===== config.mk =====
export PLATFORM = asap7
export DESIGN_NAME = core_sequencer
export DESIGN_NICKNAME = d
export VERILOG_FILES = /design/src/rtl/core_sequencer.sv
export SDC_FILE = /design/constraint.sdc
export NUM_CORES = 1
export LEC_CHECK = 0
export ABC_AREA = 1
export BUFFER_PORTS_ARGS = -buffer_cell BUFx2_ASAP7_75t_R
export CORE_MARGIN = 1
export CORE_UTILIZATION = 40
export CORNER = TC
export CTS_CLUSTER_SIZE = 30
export DETAILED_ROUTE_END_ITERATION = 16
export HOLD_SLACK_MARGIN = 10.0
export RECOVER_POWER = 50
export SLEW_MARGIN = 20
export SYNTH_ARGS = -nofsm -noshare
export SYNTH_HDL_FRONTEND = slang
export SYNTH_SLANG_ARGS = --single-unit
export TNS_END_PERCENT = 10

===== constraint.sdc =====
# times in ps, capacitances in fF
create_clock -name clk -period 585 [get_ports clk]
set_clock_uncertainty 15 [all_clocks]
set_input_delay 146.25 -clock clk [delete_from_list [all_inputs] [get_ports clk]]
set_output_delay 146.25 -clock clk [all_outputs]
set_load 2 [all_outputs]

===== src/rtl/core_sequencer.sv =====
// core_sequencer
// ----------------------------------------------------------------------------
// Multi-cycle sequencer for the RV32I core. Each instruction is stepped
// through FETCH -> DECODE -> EXEC -> [MEM] -> WB. The sequencer issues the
// datapath strobes and owns the single shared instruction/data memory port.
// A wait counter traps a stalled memory access into a sticky ERROR state.
//
// Handshake: while mem_req is high, mem_req/mem_we/addr_sel hold steady
// until the cycle in which mem_ready is sampled high. That cycle completes
// the access. mem_ready is ignored whenever mem_req is low.
//
// Ports
//   clk, rst          rising-edge clock, synchronous active-high reset
//   run               allows instruction issue (sampled in IDLE and WB)
//   mem_read..jalr    decode signals from the control unit
//   branch_taken      branch comparison result, valid in WB
//   mem_ready         memory completes the current access this cycle
//   mem_req, mem_we   memory request and write qualifier
//   addr_sel          0 = PC addresses memory, 1 = ALU result
//   ir_write          load IR (FETCH & mem_ready)
//   mdr_write         load MDR (MEM & mem_ready & load)
//   rf_we, pc_write   register file write, PC update (WB only)
//   pc_src            00 PC+4, 01 PC+imm, 10 (rs1+imm)&~1
//   state             current FSM state (debug)
//   busy              high outside IDLE and ERROR
//   bus_err           sticky bus-timeout flag
//   instret           retired-instruction count (wraps)
// ----------------------------------------------------------------------------
module core_sequencer #(
    parameter int TIMEOUT_CYCLES = 255,
    parameter int CNT_W          = 32
) (
    input  logic             clk,
    input  logic             rst,
    input  logic             run,
    input  logic             mem_read,
    input  logic             mem_write,
    input  logic             reg_write,
    input  logic             branch,
    input  logic             jal,
    input  logic             jalr,
    input  logic             branch_taken,
    input  logic             mem_ready,
    output logic             mem_req,
    output logic             mem_we,
    output logic             addr_sel,
    output logic             ir_write,
    output logic             mdr_write,
    output logic             rf_we,
    output logic             pc_write,
    output logic [1:0]       pc_src,
    output logic [2:0]       state,
    output logic             busy,
    output logic             bus_err,
    output logic [CNT_W-1:0] instret
);

    typedef enum logic [2:0] {
        S_IDLE   = 3'd0,
        S_FETCH  = 3'd1,
        S_DECODE = 3'd2,
        S_EXEC   = 3'd3,
        S_MEM    = 3'd4,
        S_WB     = 3'd5,
        S_ERROR  = 3'd6,
        S_UNUSED = 3'd7
    } state_e;

    // Counter value on which a still-waiting access traps.
    localparam logic [15:0] WAIT_LAST = 16'(TIMEOUT_CYCLES - 1);

    state_e           state_q, state_d;
    logic [15:0]      wait_q, wait_d;
    logic [CNT_W-1:0] instret_q;
    logic             bus_err_q;

    // Next-state and wait-counter logic.
    always_comb begin
        state_d = state_q;
        wait_d  = wait_q;
        case (state_q)
            S_IDLE: begin
                if (run) begin
                    state_d = S_FETCH;
                    wait_d  = '0;
                end
            end
            S_FETCH, S_MEM: begin
                // A ready in the last allowed cycle still completes normally.
                if (mem_ready) begin
                    state_d = (state_q == S_FETCH) ? S_DECODE : S_WB;
                end else if (wait_q == WAIT_LAST) begin
                    state_d = S_ERROR;
                end else begin
                    wait_d = wait_q + 16'd1;
                end
            end
            S_DECODE: state_d = S_EXEC;
            S_EXEC: begin
                if (mem_read || mem_write) begin
                    state_d = S_MEM;
                    wait_d  = '0;
                end else begin
                    state_d = S_WB;
                end
            end
            S_WB: begin
                if (run) begin
                    state_d = S_FETCH;
                    wait_d  = '0;
                end else begin
                    state_d = S_IDLE;
                end
            end
            S_ERROR: state_d = S_ERROR;
            default: state_d = S_IDLE;
        endcase
    end

    always_ff @(posedge clk) begin
        if (rst) begin
            state_q   <= S_IDLE;
            wait_q    <= '0;
            instret_q <= '0;
            bus_err_q <= 1'b0;
        end else begin
            state_q <= state_d;
            wait_q  <= wait_d;
            if (state_q == S_WB) begin
                instret_q <= instret_q + 1'b1;
            end
            if (state_d == S_ERROR) begin
                bus_err_q <= 1'b1;
            end
        end
    end

    // Strobes decode from the registered state; ir_write and mdr_write are
    // additionally qualified by the completing mem_ready.
    assign mem_req   = (state_q == S_FETCH) || (state_q == S_MEM);
    assign addr_sel  = (state_q == S_MEM);
    // Both mem_read and mem_write set is treated as a store.
    assign mem_we    = (state_q == S_MEM) && mem_write;
    assign ir_write  = (state_q == S_FETCH) && mem_ready;
    assign mdr_write = (state_q == S_MEM) && mem_ready && mem_read && !mem_write;
    assign rf_we     = (state_q == S_WB) && reg_write && !mem_write;
    assign pc_write  = (state_q == S_WB);

    always_comb begin
        pc_src = 2'b00;
        if (state_q == S_WB) begin
            if (jalr) begin
                pc_src = 2'b10;
            end else if (jal || (branch && branch_taken)) begin
                pc_src = 2'b01;
            end
        end
    end

    assign state   = state_q;
    assign busy    = (state_q != S_IDLE) && (state_q != S_ERROR);
    assign bus_err = bus_err_q;
    assign instret = instret_q;

endmodule


# Word-level counts from Yosys, hierarchy flattened
# Index checks and enable logic that the tools add are counted.
[word_totals] inputBits=11 out_inout_bits=46 regBits=52 wordCells=53
[classes] eq_ne=13 n_mux=15 reduce_logical=19 addsub=2
[op_table] operator="$mux W16" n=4
[op_table] operator="$pmux W16 S3" n=1
[op_table] operator="$add A32 B1 Y32 const B" n=1
[op_table] operator="$pmux W3 S6" n=1
[op_table] operator="$add A16 B1 Y16 const B" n=1
[op_table] operator="$eq A16 B8 Y1 const B" n=1
[op_table] operator="$eq A3 B3 Y1 const B" n=4
[op_table] operator="$mux W3" n=4
[op_table] operator="$logic_and A1 B1 Y1" n=9
[op_table] operator="$eq A3 B2 Y1 const B" n=2
[op_table] operator="$ne A2 B2 Y1 const B" n=3
[op_table] operator="$reduce_bool A3 Y1" n=2
[op_table] operator="$reduce_and A5 Y1" n=1
[op_table] operator="$mux W2" n=2
[op_table] operator="$reduce_or A2 Y1" n=2
[op_table] operator="$eq A3 B1 Y1 const B" n=1
[op_table] operator="$logic_not A3 Y1" n=1
[op_table] operator="$logic_or A1 B1 Y1" n=3
[op_table] operator="$mux W1" n=3
[op_table] operator="$ne A3 B3 Y1 const B" n=1
[op_table] operator="$ne A2 B1 Y1 const B" n=1
[op_table] operator="$logic_not A1 Y1" n=1

# Longest topological paths before layout
# Gate-level depths: netlist (run 1).
[depth] depth_word=5 mapped_depth=11 depth_no_buf=11

# Least setup slack after synthesis (run 1)
# OpenSTA, ideal clock, no wires.
[synth_path] path_type="flip-flop to output port" startpoint="reg state_q[2] (netlist: state[2])" endpoint="out rf_we" arrival_time_ps=214.3 stages_incl_launch_ff=6 required_ps=423.8 n_path_buf=2 slack_ps=209.4 path_cell_list="DFFHQNx1 -> INVx4 -> AND3x2 -> BUFx6f -> BUFx2 -> AND3x1"
[synth_via] elab_chain_cells=3
[synth_lines] item="start: declaration" line="72" rtl="state_e state_q, state_d;"
[synth_lines] item="start signal: assignment" line="127" rtl="state_q <= state_d;"
[synth_lines] item="$eq A3 B3 Y1"
[synth_lines] item="via pc_write" line="50" rtl="output logic pc_write,"
[synth_lines] item="$logic_and A1 B1 Y1 (2 in series)" line="146" rtl="assign rf_we = (state_q == S_WB) && reg_write && !mem_write;"
[synth_lines] item="end: declaration" line="49" rtl="output logic rf_we,"
# The timed path passes the listed nets, and every way through them passes these cells.

# Worst setup path in the final report (run 1)
[layout_path] startpoint="reg state_q[2] (netlist: state[2])" endpoint="reg wait_q[12]"
[layout_via] elab_chain_cells=4 elab_cells_between_ends=14 cone_classes="eq/ne: 8; mux: 1; reduce/logical: 5"
[layout_lines] item="$eq A3 B3 Y1, or another cell as far along" line="81" rtl="case (state_q)"
[layout_lines] item="$reduce_or A2 Y1, on equally long branches"
[layout_lines] item="$ne A2 B2 Y1 (no line), or another cell as far along"
[layout_lines] item="$reduce_and A5 Y1 (no line)"
[layout_lines] item="end signal: assignment" line="128" rtl="wait_q <= wait_d;"
[layout_lines] item="end: declaration" line="73" rtl="logic [15:0] wait_q, wait_d;"
# Parallel ways exist; a longest one is shown, timed or not.
# A chain may end at the register's enable or synchronous reset.

==> results.json, run 1 <==
{
  "result_of_the_run": "finished clean",
  "cts-htree-levels": 2,
  "placed_area_sq_um": 51.8,
  "cts_buffer_depth": 2,
  "critical_path.cell_chain": "INVx4 -> AND3x1 -> INVx1 -> AOI21x1 -> OR3x1 -> AOI21x1 -> BUFx3 -> NAND2x1 -> INVx1 -> AOI211x1",
  "rsz0062_at_grt": "false",
  "hpwl_microns": 670,
  "critical_path_arrival_ps": 516,
  "layout.nets": 465,
  "critPathLaunchType": "flop",
  "boundaryPins": 57,
  "proportion_of_layout_cells_with_a_drive_suffix_above_1_pct": 25.8,
  "critPathCaptureType": "flop",
  "power_density_mw_per_mm2": 3750,
  "wirelength_microns": 856,
  "numCtsBuffers": 5,
  "grt_pass1_vias": 3210,
  "cts_sinks": 52,
  "drtIter0Drc": 68,
  "final_cell_mix": "70 x INVx1, 56 x BUFx2, 52 x DFFHQNx1",
  "port-buffer-count": 56,
  "power_mw": 0.197,
  "grt_remaining_overflow": 0,
  "worst_slew_pin_slew_ps": 158,
  "layout_worst_path_cycle_share_pct": 83.2,
  "ctsRootBufferMaster": "BUFx4",
  "route.antenna.remaining_nets": 0,
  "yosys-top-cells-area": "DFFHQNx1 33%, NOR2x1 8.2%, NAND2x1 7.8%, AND3x1 6.9%, AOI21x1 6.9%",
  "clk_pin_slew_ps": 28,
  "floorplan.initialDensity_pct": 40.8,
  "p_leak_nw": 46.4,
  "antenna_cells": 0,
  "grt_first_pass_wirelength_microns": 1430,
  "finalSetupTns_ps": 0,
  "critical_path_peak_fanout": 19,
  "slew_violations": 0,
  "routed-via-count": 3294,
  "crit_slowest_cell": "AND3x1",
  "report.final.setup_viol": 0,
  "timing.final.hold_violations": 0,
  "yosys.cell_types.count": 29,
  "fp.dieArea_sq_um": 162,
  "std_cell_rows": 39,
  "hold_path_class": "reg -> reg",
  "dieWidth_microns": 12.7,
  "area_growth_pct": 13.9,
  "netlist.top_cell.by_area": "DFFHQNx1",
  "insertion_delay_ps": 58,
  "synthesis.instances": 396,
  "layout_min_cycle_time_ps": 487,
  "drt-pass1-iter-count": 3,
  "crit_type": "reg -> reg",
  "timing.critical_path.required_ps": 614,
  "postLayoutCoreUtil_pct": 46.5,
  "ys_warn_count": 1,
  "grt_max_degree": 21,
  "ys_seq_area_share_pct": 33.0,
  "mappedNetlistNets": 407,
  "route.detailed.wl_per_inst_microns": 1.61,
  "cts_tree": "built",
  "post_synth_instance_area_sq_um": 46.0,
  "ys_ff_latch": 52,
  "layout_commonest_cell": "INVx1",
  "grt_usage_pct": 6.59,
  "detail_route.drc_violations": 0,
  "postSynthAreaPerCell_sq_um": 0.116,
  "synth_top_area_share_pct": 33.0,
  "core-area_sq_um": 113,
  "cp_slowest_stage_delay_ps": 87,
  "fmax_ghz": 2.05,
  "finish.instance_area_sq_um": 52.4,
  "dieHeight_microns": 12.7,
  "worst_slew_margin_rel_pct": 50.6,
  "cap_viol_max_count": 0,
  "max-vdd-ir-drop_uv": 1460,
  "ctsHoldBuffers": 0,
  "routabilityCongestion": 0.514,
  "cts_post_setup_buffers_inserted": 0,
  "drt-vias-per-instance": 6.19,
  "ctsResizeCount": 0
}
kinds of logic (layout without fill, tap and decap cells):
kind of cell	count (synthesis)	in the layout	synth area share, %
AND/OR/NAND/NOR	175	175	35.6
flip-flops	52	52	33.0
buffers and inverters	81	139	9.07
AO/OA/AOI/OAI	83	83	20.6
XOR/XNOR	5	5	1.74
worst paths after layout:
check                 from    endpoint  slack, ps  depth (start not counted)
hold reg to reg    bus_err     bus_err         38                          1
hold / removal     bus_err     bus_err         38                          1
setup reg to reg  state[2]  wait_q[12]         98                         10
setup / recovery  state[2]  wait_q[12]         98                         10
final cells by class:
cell class	count	area [sq um]
flip-flops and latches	52	15.2
inverters	73	3.28
multi-input cells	263	26.6
well taps	78	2.27
clock buffers	7	0.744
fillers	662	60.2
repair buffers	59	4.34
report_power, final:
part	switching [mW]	internal (mW)	leakage, nW
sequential	0.00153	0.106	11.4
clock	0.0336	0.0219	0.870
combinational	0.0222	0.0111	34.1
critical path: cells and delay by family (launching register included):
family	cells	cell delay (ps)
buffers and inverters	4	152
flip-flops	1	75
AND/OR/NAND/NOR	3	155
AO/OA/AOI/OAI	3	63
state kept, by name, summed over array words and instances (netlist names):
register / flops
bus_err: 1
instret: 32
state: 3
wait_q: 16
routing by layer:
| layer | routed length (microns) | global-route usage, % | vias to the layer above |
|---|---|---|---|
| M7 | 0 | 0 | - |
| M1 | - | - | 1398 |
| M5 | 29 | 1.71 | 0 |
| M3 | 425 | 13.7 | 109 |
| M6 | 0 | 0 | 0 |
| M2 | 358 | 14.7 | 1745 |
| M4 | 42 | 1.93 | 42 |
Yosys cell counts:
| master | n |
|---|---|
| OA21x2 | 17 |
| AND4x1 | 8 |
| INVx6 | 1 |
| AO21x1 | 13 |
| BUFx2 | 5 |
| OAI22x1 | 1 |
| XOR2x2 | 5 |
| NAND3x1 | 8 |
| AOI211x1 | 6 |
| NOR3x1 | 3 |
| OR4x1 | 5 |
| DFFHQNx1 | 52 |
| OA211x2 | 4 |
| INVx3 | 1 |
| OAI21x1 | 14 |
| AND3x1 | 36 |
| AOI21x1 | 27 |
| AND2x2 | 18 |
| AO221x1 | 1 |
| NAND2x2 | 1 |
| OR3x1 | 7 |
| OR2x2 | 4 |
| BUFx6f | 3 |
| NOR2x1 | 43 |
| INVx1 | 68 |
| INVx4 | 1 |
| AND3x2 | 1 |
| INVx2 | 2 |
| NAND2x1 | 41 |
through the flow:
stage / setup WS, ps / cells / hold slack [ps]
after floorplan: 209 / 396 / 36.4
after global placement: 182 / 525 / 38.2
after detailed placement: 180 / 525 / 38.0
after CTS: 136 / 532 / 37.8
after global routing: 78.7 / 532 / 39.7
final: 98.0 / 532 / 37.8
(Power assumes the default switching activity.)
==> run 2: changes to the inputs <==
==> constraint.sdc (replaced) <==
# times in ps, capacitances in fF
create_clock -name clk -period 400 [get_ports clk]
set_clock_uncertainty 15 [all_clocks]
set_input_delay 100 -clock clk [delete_from_list [all_inputs] [get_ports clk]]
set_output_delay 100 -clock clk [all_outputs]
set_load 2 [all_outputs]
==> run 2 against run 1 <==
Compared with the run above: routed wire length down 0.82%; cell count is 0.56% higher; first-iteration DRC count down 49%; hold slack hardly changed; register-to-register slack worse by 48 ps; global-route usage down 0.25 points; setup slack worse by 83 ps; largest cell class unchanged.
==> results.json, run 2 (synthesis gave the netlist of run 1 again) <==
{
  "timing.final.hold_violations": 0,
  "critPathLaunchType": "flop",
  "critical_path_peak_fanout": 5,
  "layout_worst_path_cycle_share_pct": 96.3,
  "ctsResizeCount": 0,
  "layout_min_cycle_time_ps": 385,
  "critical_path_arrival_ps": 270,
  "cts_post_setup_buffers_inserted": 0,
  "p_leak_nw": 47.1,
  "route.antenna.remaining_nets": 0,
  "drt-pass1-iter-count": 3,
  "area_growth_pct": 14.8,
  "wirelength_microns": 849,
  "layout_commonest_cell": "INVx1",
  "fp.dieArea_sq_um": 162,
  "report.final.setup_viol": 0,
  "boundaryPins": 57,
  "proportion_of_layout_cells_with_a_drive_suffix_above_1_pct": 26.9,
  "largest_register_ffs": 32,
  "rsz0062_at_grt": "false",
  "port-buffer-count": 56,
  "finalSetupTns_ps": 0,
  "slew_violations": 0,
  "dieHeight_microns": 12.7,
  "dieWidth_microns": 12.7,
  "cap_viol_max_count": 0,
  "timing.critical_path.required_ps": 285,
  "layout.nets": 467,
  "ctsRootBufferMaster": "BUFx4",
  "cts_buffer_depth": 2,
  "routabilityCongestion": 0.517,
  "drtIter0Drc": 35,
  "clk_pin_slew_ps": 29,
  "crit_type": "reg -> out",
  "worst_slew_margin_rel_pct": 75.3,
  "route.detailed.wl_per_inst_microns": 1.59,
  "grt_first_pass_wirelength_microns": 1370,
  "fill_cells": 644,
  "grt_max_degree": 24,
  "floorplan.initialDensity_pct": 40.8,
  "core-area_sq_um": 113,
  "grt_usage_pct": 6.34,
  "min-delay-start": "bus_err",
  "power_density_mw_per_mm2": 5580,
  "routed-via-count": 3282,
  "insertion_delay_ps": 59,
  "hpwl_microns": 678,
  "grt_remaining_overflow": 0,
  "critPathLaunch": "state[1]",
  "hold_path_class": "reg -> reg",
  "numCtsBuffers": 5,
  "cts_sinks": 52,
  "cts_tree": "built",
  "cts-htree-levels": 2,
  "result_of_the_run": "finished clean",
  "final.hold.worst_slack_ps": 37.9,
  "grt_pass1_vias": 3145,
  "fmax_ghz": 2.60,
  "detail_route.drc_violations": 0,
  "drt-vias-per-instance": 6.13,
  "ff_latch_area_sq_um": 15.2,
  "worst_slew_pin_slew_ps": 79.0,
  "critPathCaptureType": "output port",
  "ctsHoldBuffers": 0,
  "multi_input_comb_area_sq_um": 26.6,
  "std_cell_rows": 39,
  "final_cell_mix": "69 x INVx1, 58 x BUFx2, 52 x DFFHQNx1",
  "max-vdd-ir-drop_uv": 2170,
  "beginning_of_the_worst_register_to_register_path": "state[0]",
  "antenna_cells": 0
}
## run 2: cell count changes in the layout (fill, tap and decap cells not counted), sizes merged
cell  delta
INV      +1
BUF      +2
## run 2: path summary, 6_finish.rpt
check | to | slack (ps) | cells past startpoint
setup reg to reg | instret[21] | 50 | 10
hold / removal | bus_err | 38 | 1
hold reg to reg | bus_err | 38 | 1
setup / recovery | mdr_write | 15 | 5
## run 2: final cells by class
cell class	count	area share [%]
clock buffer	7	1.49
clock inverter	1	0.138
inverter	73	6.33
multi-input combinational	263	50.5
sequential	52	28.7
tap	78	4.31
timing repair buffer	61	8.54
## run 2: stage by stage
step / setup slack [ps] / total power [mW] / utilization, % / cells / cell area (sq um)
after CTS: 13.3 / 0.298 / 46.9 / 535 / 52.8
after floorplan: 55.1 / 0.206 / - / 396 / 46.0
after detailed placement: 55.9 / 0.215 / 46.2 / 527 / 52.0
final: 15.0 / 0.294 / 46.9 / 535 / 52.8
after global placement: 62.8 / 0.215 / 46.2 / 527 / 52.0
after global routing: 4.27 / 0.304 / 46.9 / 535 / 52.8
## run 2: layer usage
metal | wire length [microns] | vias up | global-route usage (%)
M7 | 0 | - | 0
M6 | 0 | 0 | 0
M5 | 32 | 0 | 1.77
M4 | 46 | 43 | 1.93
M3 | 427 | 108 | 13.6
M2 | 343 | 1728 | 13.4
M1 | - | 1403 | -
## run 2: report_power, final
group,switching (mW),internal [mW],leakage [nW]
logic,0.0329,0.0171,34.7
clock network,0.0502,0.0368,1.05
registers,0.00212,0.155,11.4
## run 2: critical path, cell delays in order, from the launching register on
cell and delay [ps]:
DFFHQNx1 76, INVx2 21, OR3x1 45, INVx1 18, AND4x1 29, BUFx2 22
==> run 3: changes to the inputs <==
--- a/config.mk
+++ b/config.mk
@@ -8,11 +8,12 @@
 export ABC_AREA = 1
 export BUFFER_PORTS_ARGS = -buffer_cell BUFx2_ASAP7_75t_R
 export CORE_MARGIN = 1
-export CORE_UTILIZATION = 40
+export CORE_UTILIZATION = 52
 export CORNER = TC
 export CTS_CLUSTER_SIZE = 30
 export DETAILED_ROUTE_END_ITERATION = 16
 export HOLD_SLACK_MARGIN = 10.0
+export PLACE_DENSITY = 0.78
 export RECOVER_POWER = 50
 export SLEW_MARGIN = 20
 export SYNTH_ARGS = -nofsm -noshare
==> run 3 against run 2 <==
Compared with the run above: clock power rose by 16%; non-clock buffer count rose by 1; die area fell by 20%; critical path depth fell by 1; utilization rose by 15 points; flip-flop and latch count did not move; hold slack improved by 0.40 ps; register-to-register slack got worse by 3 ps; global-route usage rose by 1.6 points; via count rose by 3.4%; sequential share of layout area barely moved; routed wire length fell by 1.1%; critical path type unchanged; critical endpoint is now mem_req.
==> results.json, run 3 (synthesis gave the netlist of run 1 again) <==
{
  "setup.worst_path.end": "mem_req",
  "beginning_of_the_worst_register_to_register_path": "state[2]",
  "grt_first_pass_wirelength_microns": 1410,
  "p_leak_nw": 47.7,
  "dp.cells": 517,
  "drt-vias-per-instance": 6.45,
  "port-buffer-count": 56,
  "critical-path-top-delay-family": "flip-flops",
  "cts_tree": "built",
  "pwr-share-comb_pct": 16.4,
  "antenna_cells": 0,
  "boundaryPins": 57,
  "critPathLaunchType": "flop",
  "insertion_delay_ps": 61,
  "max-vdd-ir-drop_uv": 1840,
  "largest_register_ffs": 32,
  "stdcell_count": 526,
  "cts-htree-levels": 2,
  "area_growth_pct": 14.9,
  "critical_path.cell_chain": "INVx4 -> OR3x1 -> NAND2x2 -> BUFx2",
  "floorplan.initialDensity_pct": 53.6,
  "switching_part_of_the_total_power_pct": 28.2,
  "cap_viol_max_count": 0,
  "layout_min_cycle_time_ps": 383,
  "hold_path_class": "reg -> reg",
  "dieHeight_microns": 11.4,
  "grt_pass1_vias": 3285,
  "cts_buffer_depth": 2,
  "core-area_sq_um": 85.8,
  "drt-pass1-iter-count": 4,
  "result_of_the_run": "finished clean",
  "cp_num_buf_inv": 2,
  "route.antenna.remaining_nets": 0,
  "fp.dieArea_sq_um": 130,
  "critPathCaptureType": "output port",
  "clk_pin_slew_ps": 50,
  "detail_route.drc_violations": 0,
  "wirelength_microns": 840,
  "routed-via-count": 3394,
  "dieWidth_microns": 11.4,
  "report.final.setup_viol": 0,
  "pwr-share-clk_pct": 32.7,
  "critical_path_peak_fanout": 8,
  "proportion_of_layout_cells_with_a_drive_suffix_above_1_pct": 27.1,
  "timing.final.hold_violations": 0,
  "power.net_switching_mw": 0.0871,
  "crit_slowest_cell": "DFFHQNx1",
  "ff2ff_setup_slack_ps": 47,
  "std_cell_rows": 34,
  "grt_max_degree": 22,
  "numCtsBuffers": 5,
  "timing.critical_path.required_ps": 285,
  "layout_worst_path_cycle_share_pct": 95.6,
  "final_cell_mix": "69 x INVx1, 62 x BUFx2, 52 x DFFHQNx1",
  "power_mw": 0.309,
  "worst_slew_pin_slew_ps": 79.9,
  "power.share.sequential_pct": 50.9,
  "crit-reg2reg-capture": "wait_q[11]",
  "hpwl_microns": 681,
  "cp.depth": 4,
  "power_density_mw_per_mm2": 5840,
  "slew_violations": 0,
  "cts_sinks": 52,
  "fmax_ghz": 2.61,
  "critPathLaunch": "state[2]",
  "internal_power_mw": 0.221,
  "layout.nets": 468,
  "worst_slew_margin_rel_pct": 75.0,
  "crit_type": "reg -> out",
  "layout_commonest_cell": "INVx1",
  "grt_remaining_overflow": 0,
  "rsz0062_at_grt": "false",
  "route.detailed.wl_per_inst_microns": 1.60,
  "finalSetupTns_ps": 0,
  "reg2reg_depth": 10,
  "drtIter0Drc": 41,
  "min-delay-start": "bus_err",
  "ctsRootBufferMaster": "BUFx2",
  "grt_usage_pct": 7.93,
  "ctsHoldBuffers": 0,
  "cp_slowest_stage_delay_ps": 81,
  "routabilityCongestion": 0.530,
  "critical_path_arrival_ps": 268
}
run 3: power by group through the flow:
stage | registers (mW) | clock network [mW] | logic (mW)
floorplan | 0.164 | 0 | 0.0422
global placement | 0.164 | 0 | 0.0501
detailed placement | 0.164 | 0 | 0.0505
CTS | 0.157 | 0.101 | 0.0506
global route | 0.157 | 0.106 | 0.0533
finish | 0.157 | 0.101 | 0.0507
run 3: final cells by class:
type / count / area (sq um)
clock inverters: 1 / 0.0729
well taps: 68 / 1.98
clock buffers: 7 / 1.01
inverters: 73 / 3.35
multi-input cells: 263 / 26.6
flip-flops and latches: 52 / 15.2
repair buffers: 62 / 4.59
fillers: 470 / 33.0
run 3: per-layer routing:
layer  up-vias  wire, microns  global-route usage [%]
M3         165            444                    17.7
M1        1405              -                       -
M7           -              0                       0
M6           0              0                       0
M4          49             52                    1.62
M5           0             42                    2.83
M2        1775            302                    16.0
run 3: worst min path at each step:
stage	slack, ps	endpoint	cells after the start
floorplan	36	bus_err	1
global placement	38	bus_err	1
detailed placement	39	bus_err	1
CTS	39	bus_err	1
global route	40	bus_err	1
finish	38	bus_err	1
run 3: timing repair:
item,4_1_cts,5_1_grt
setup buffers,0,1
endpoints found under the setup margin,0,1
gates resized for setup,0,0
run 3: stage by stage:
step / area (sq um) / hold slack (ps) / worst slack [ps] / utilization, %
2_1_floorplan: 46.0 / 36.4 / 55.1 / -
3_3_place_gp: 51.7 / 38.1 / 56.7 / 60.3
3_5_place_dp: 51.7 / 38.6 / 51.2 / 60.3
4_1_cts: 52.8 / 38.6 / 5.70 / 61.5
5_1_grt: 52.8 / 40.4 / 6.22 / 61.6
6_report: 52.8 / 38.3 / 17.5 / 61.6
run 3: worst reg2reg max path, stage by stage (launching register included):
cell and delay [ps]:
DFFHQNx1 80, INVx4 20, AND3x2 50, INVx6 19
AOI21x1 15, OR3x1 23, AOI21x1 24, BUFx3 42
NAND2x1 23, INVx1 14, NOR3x1 14
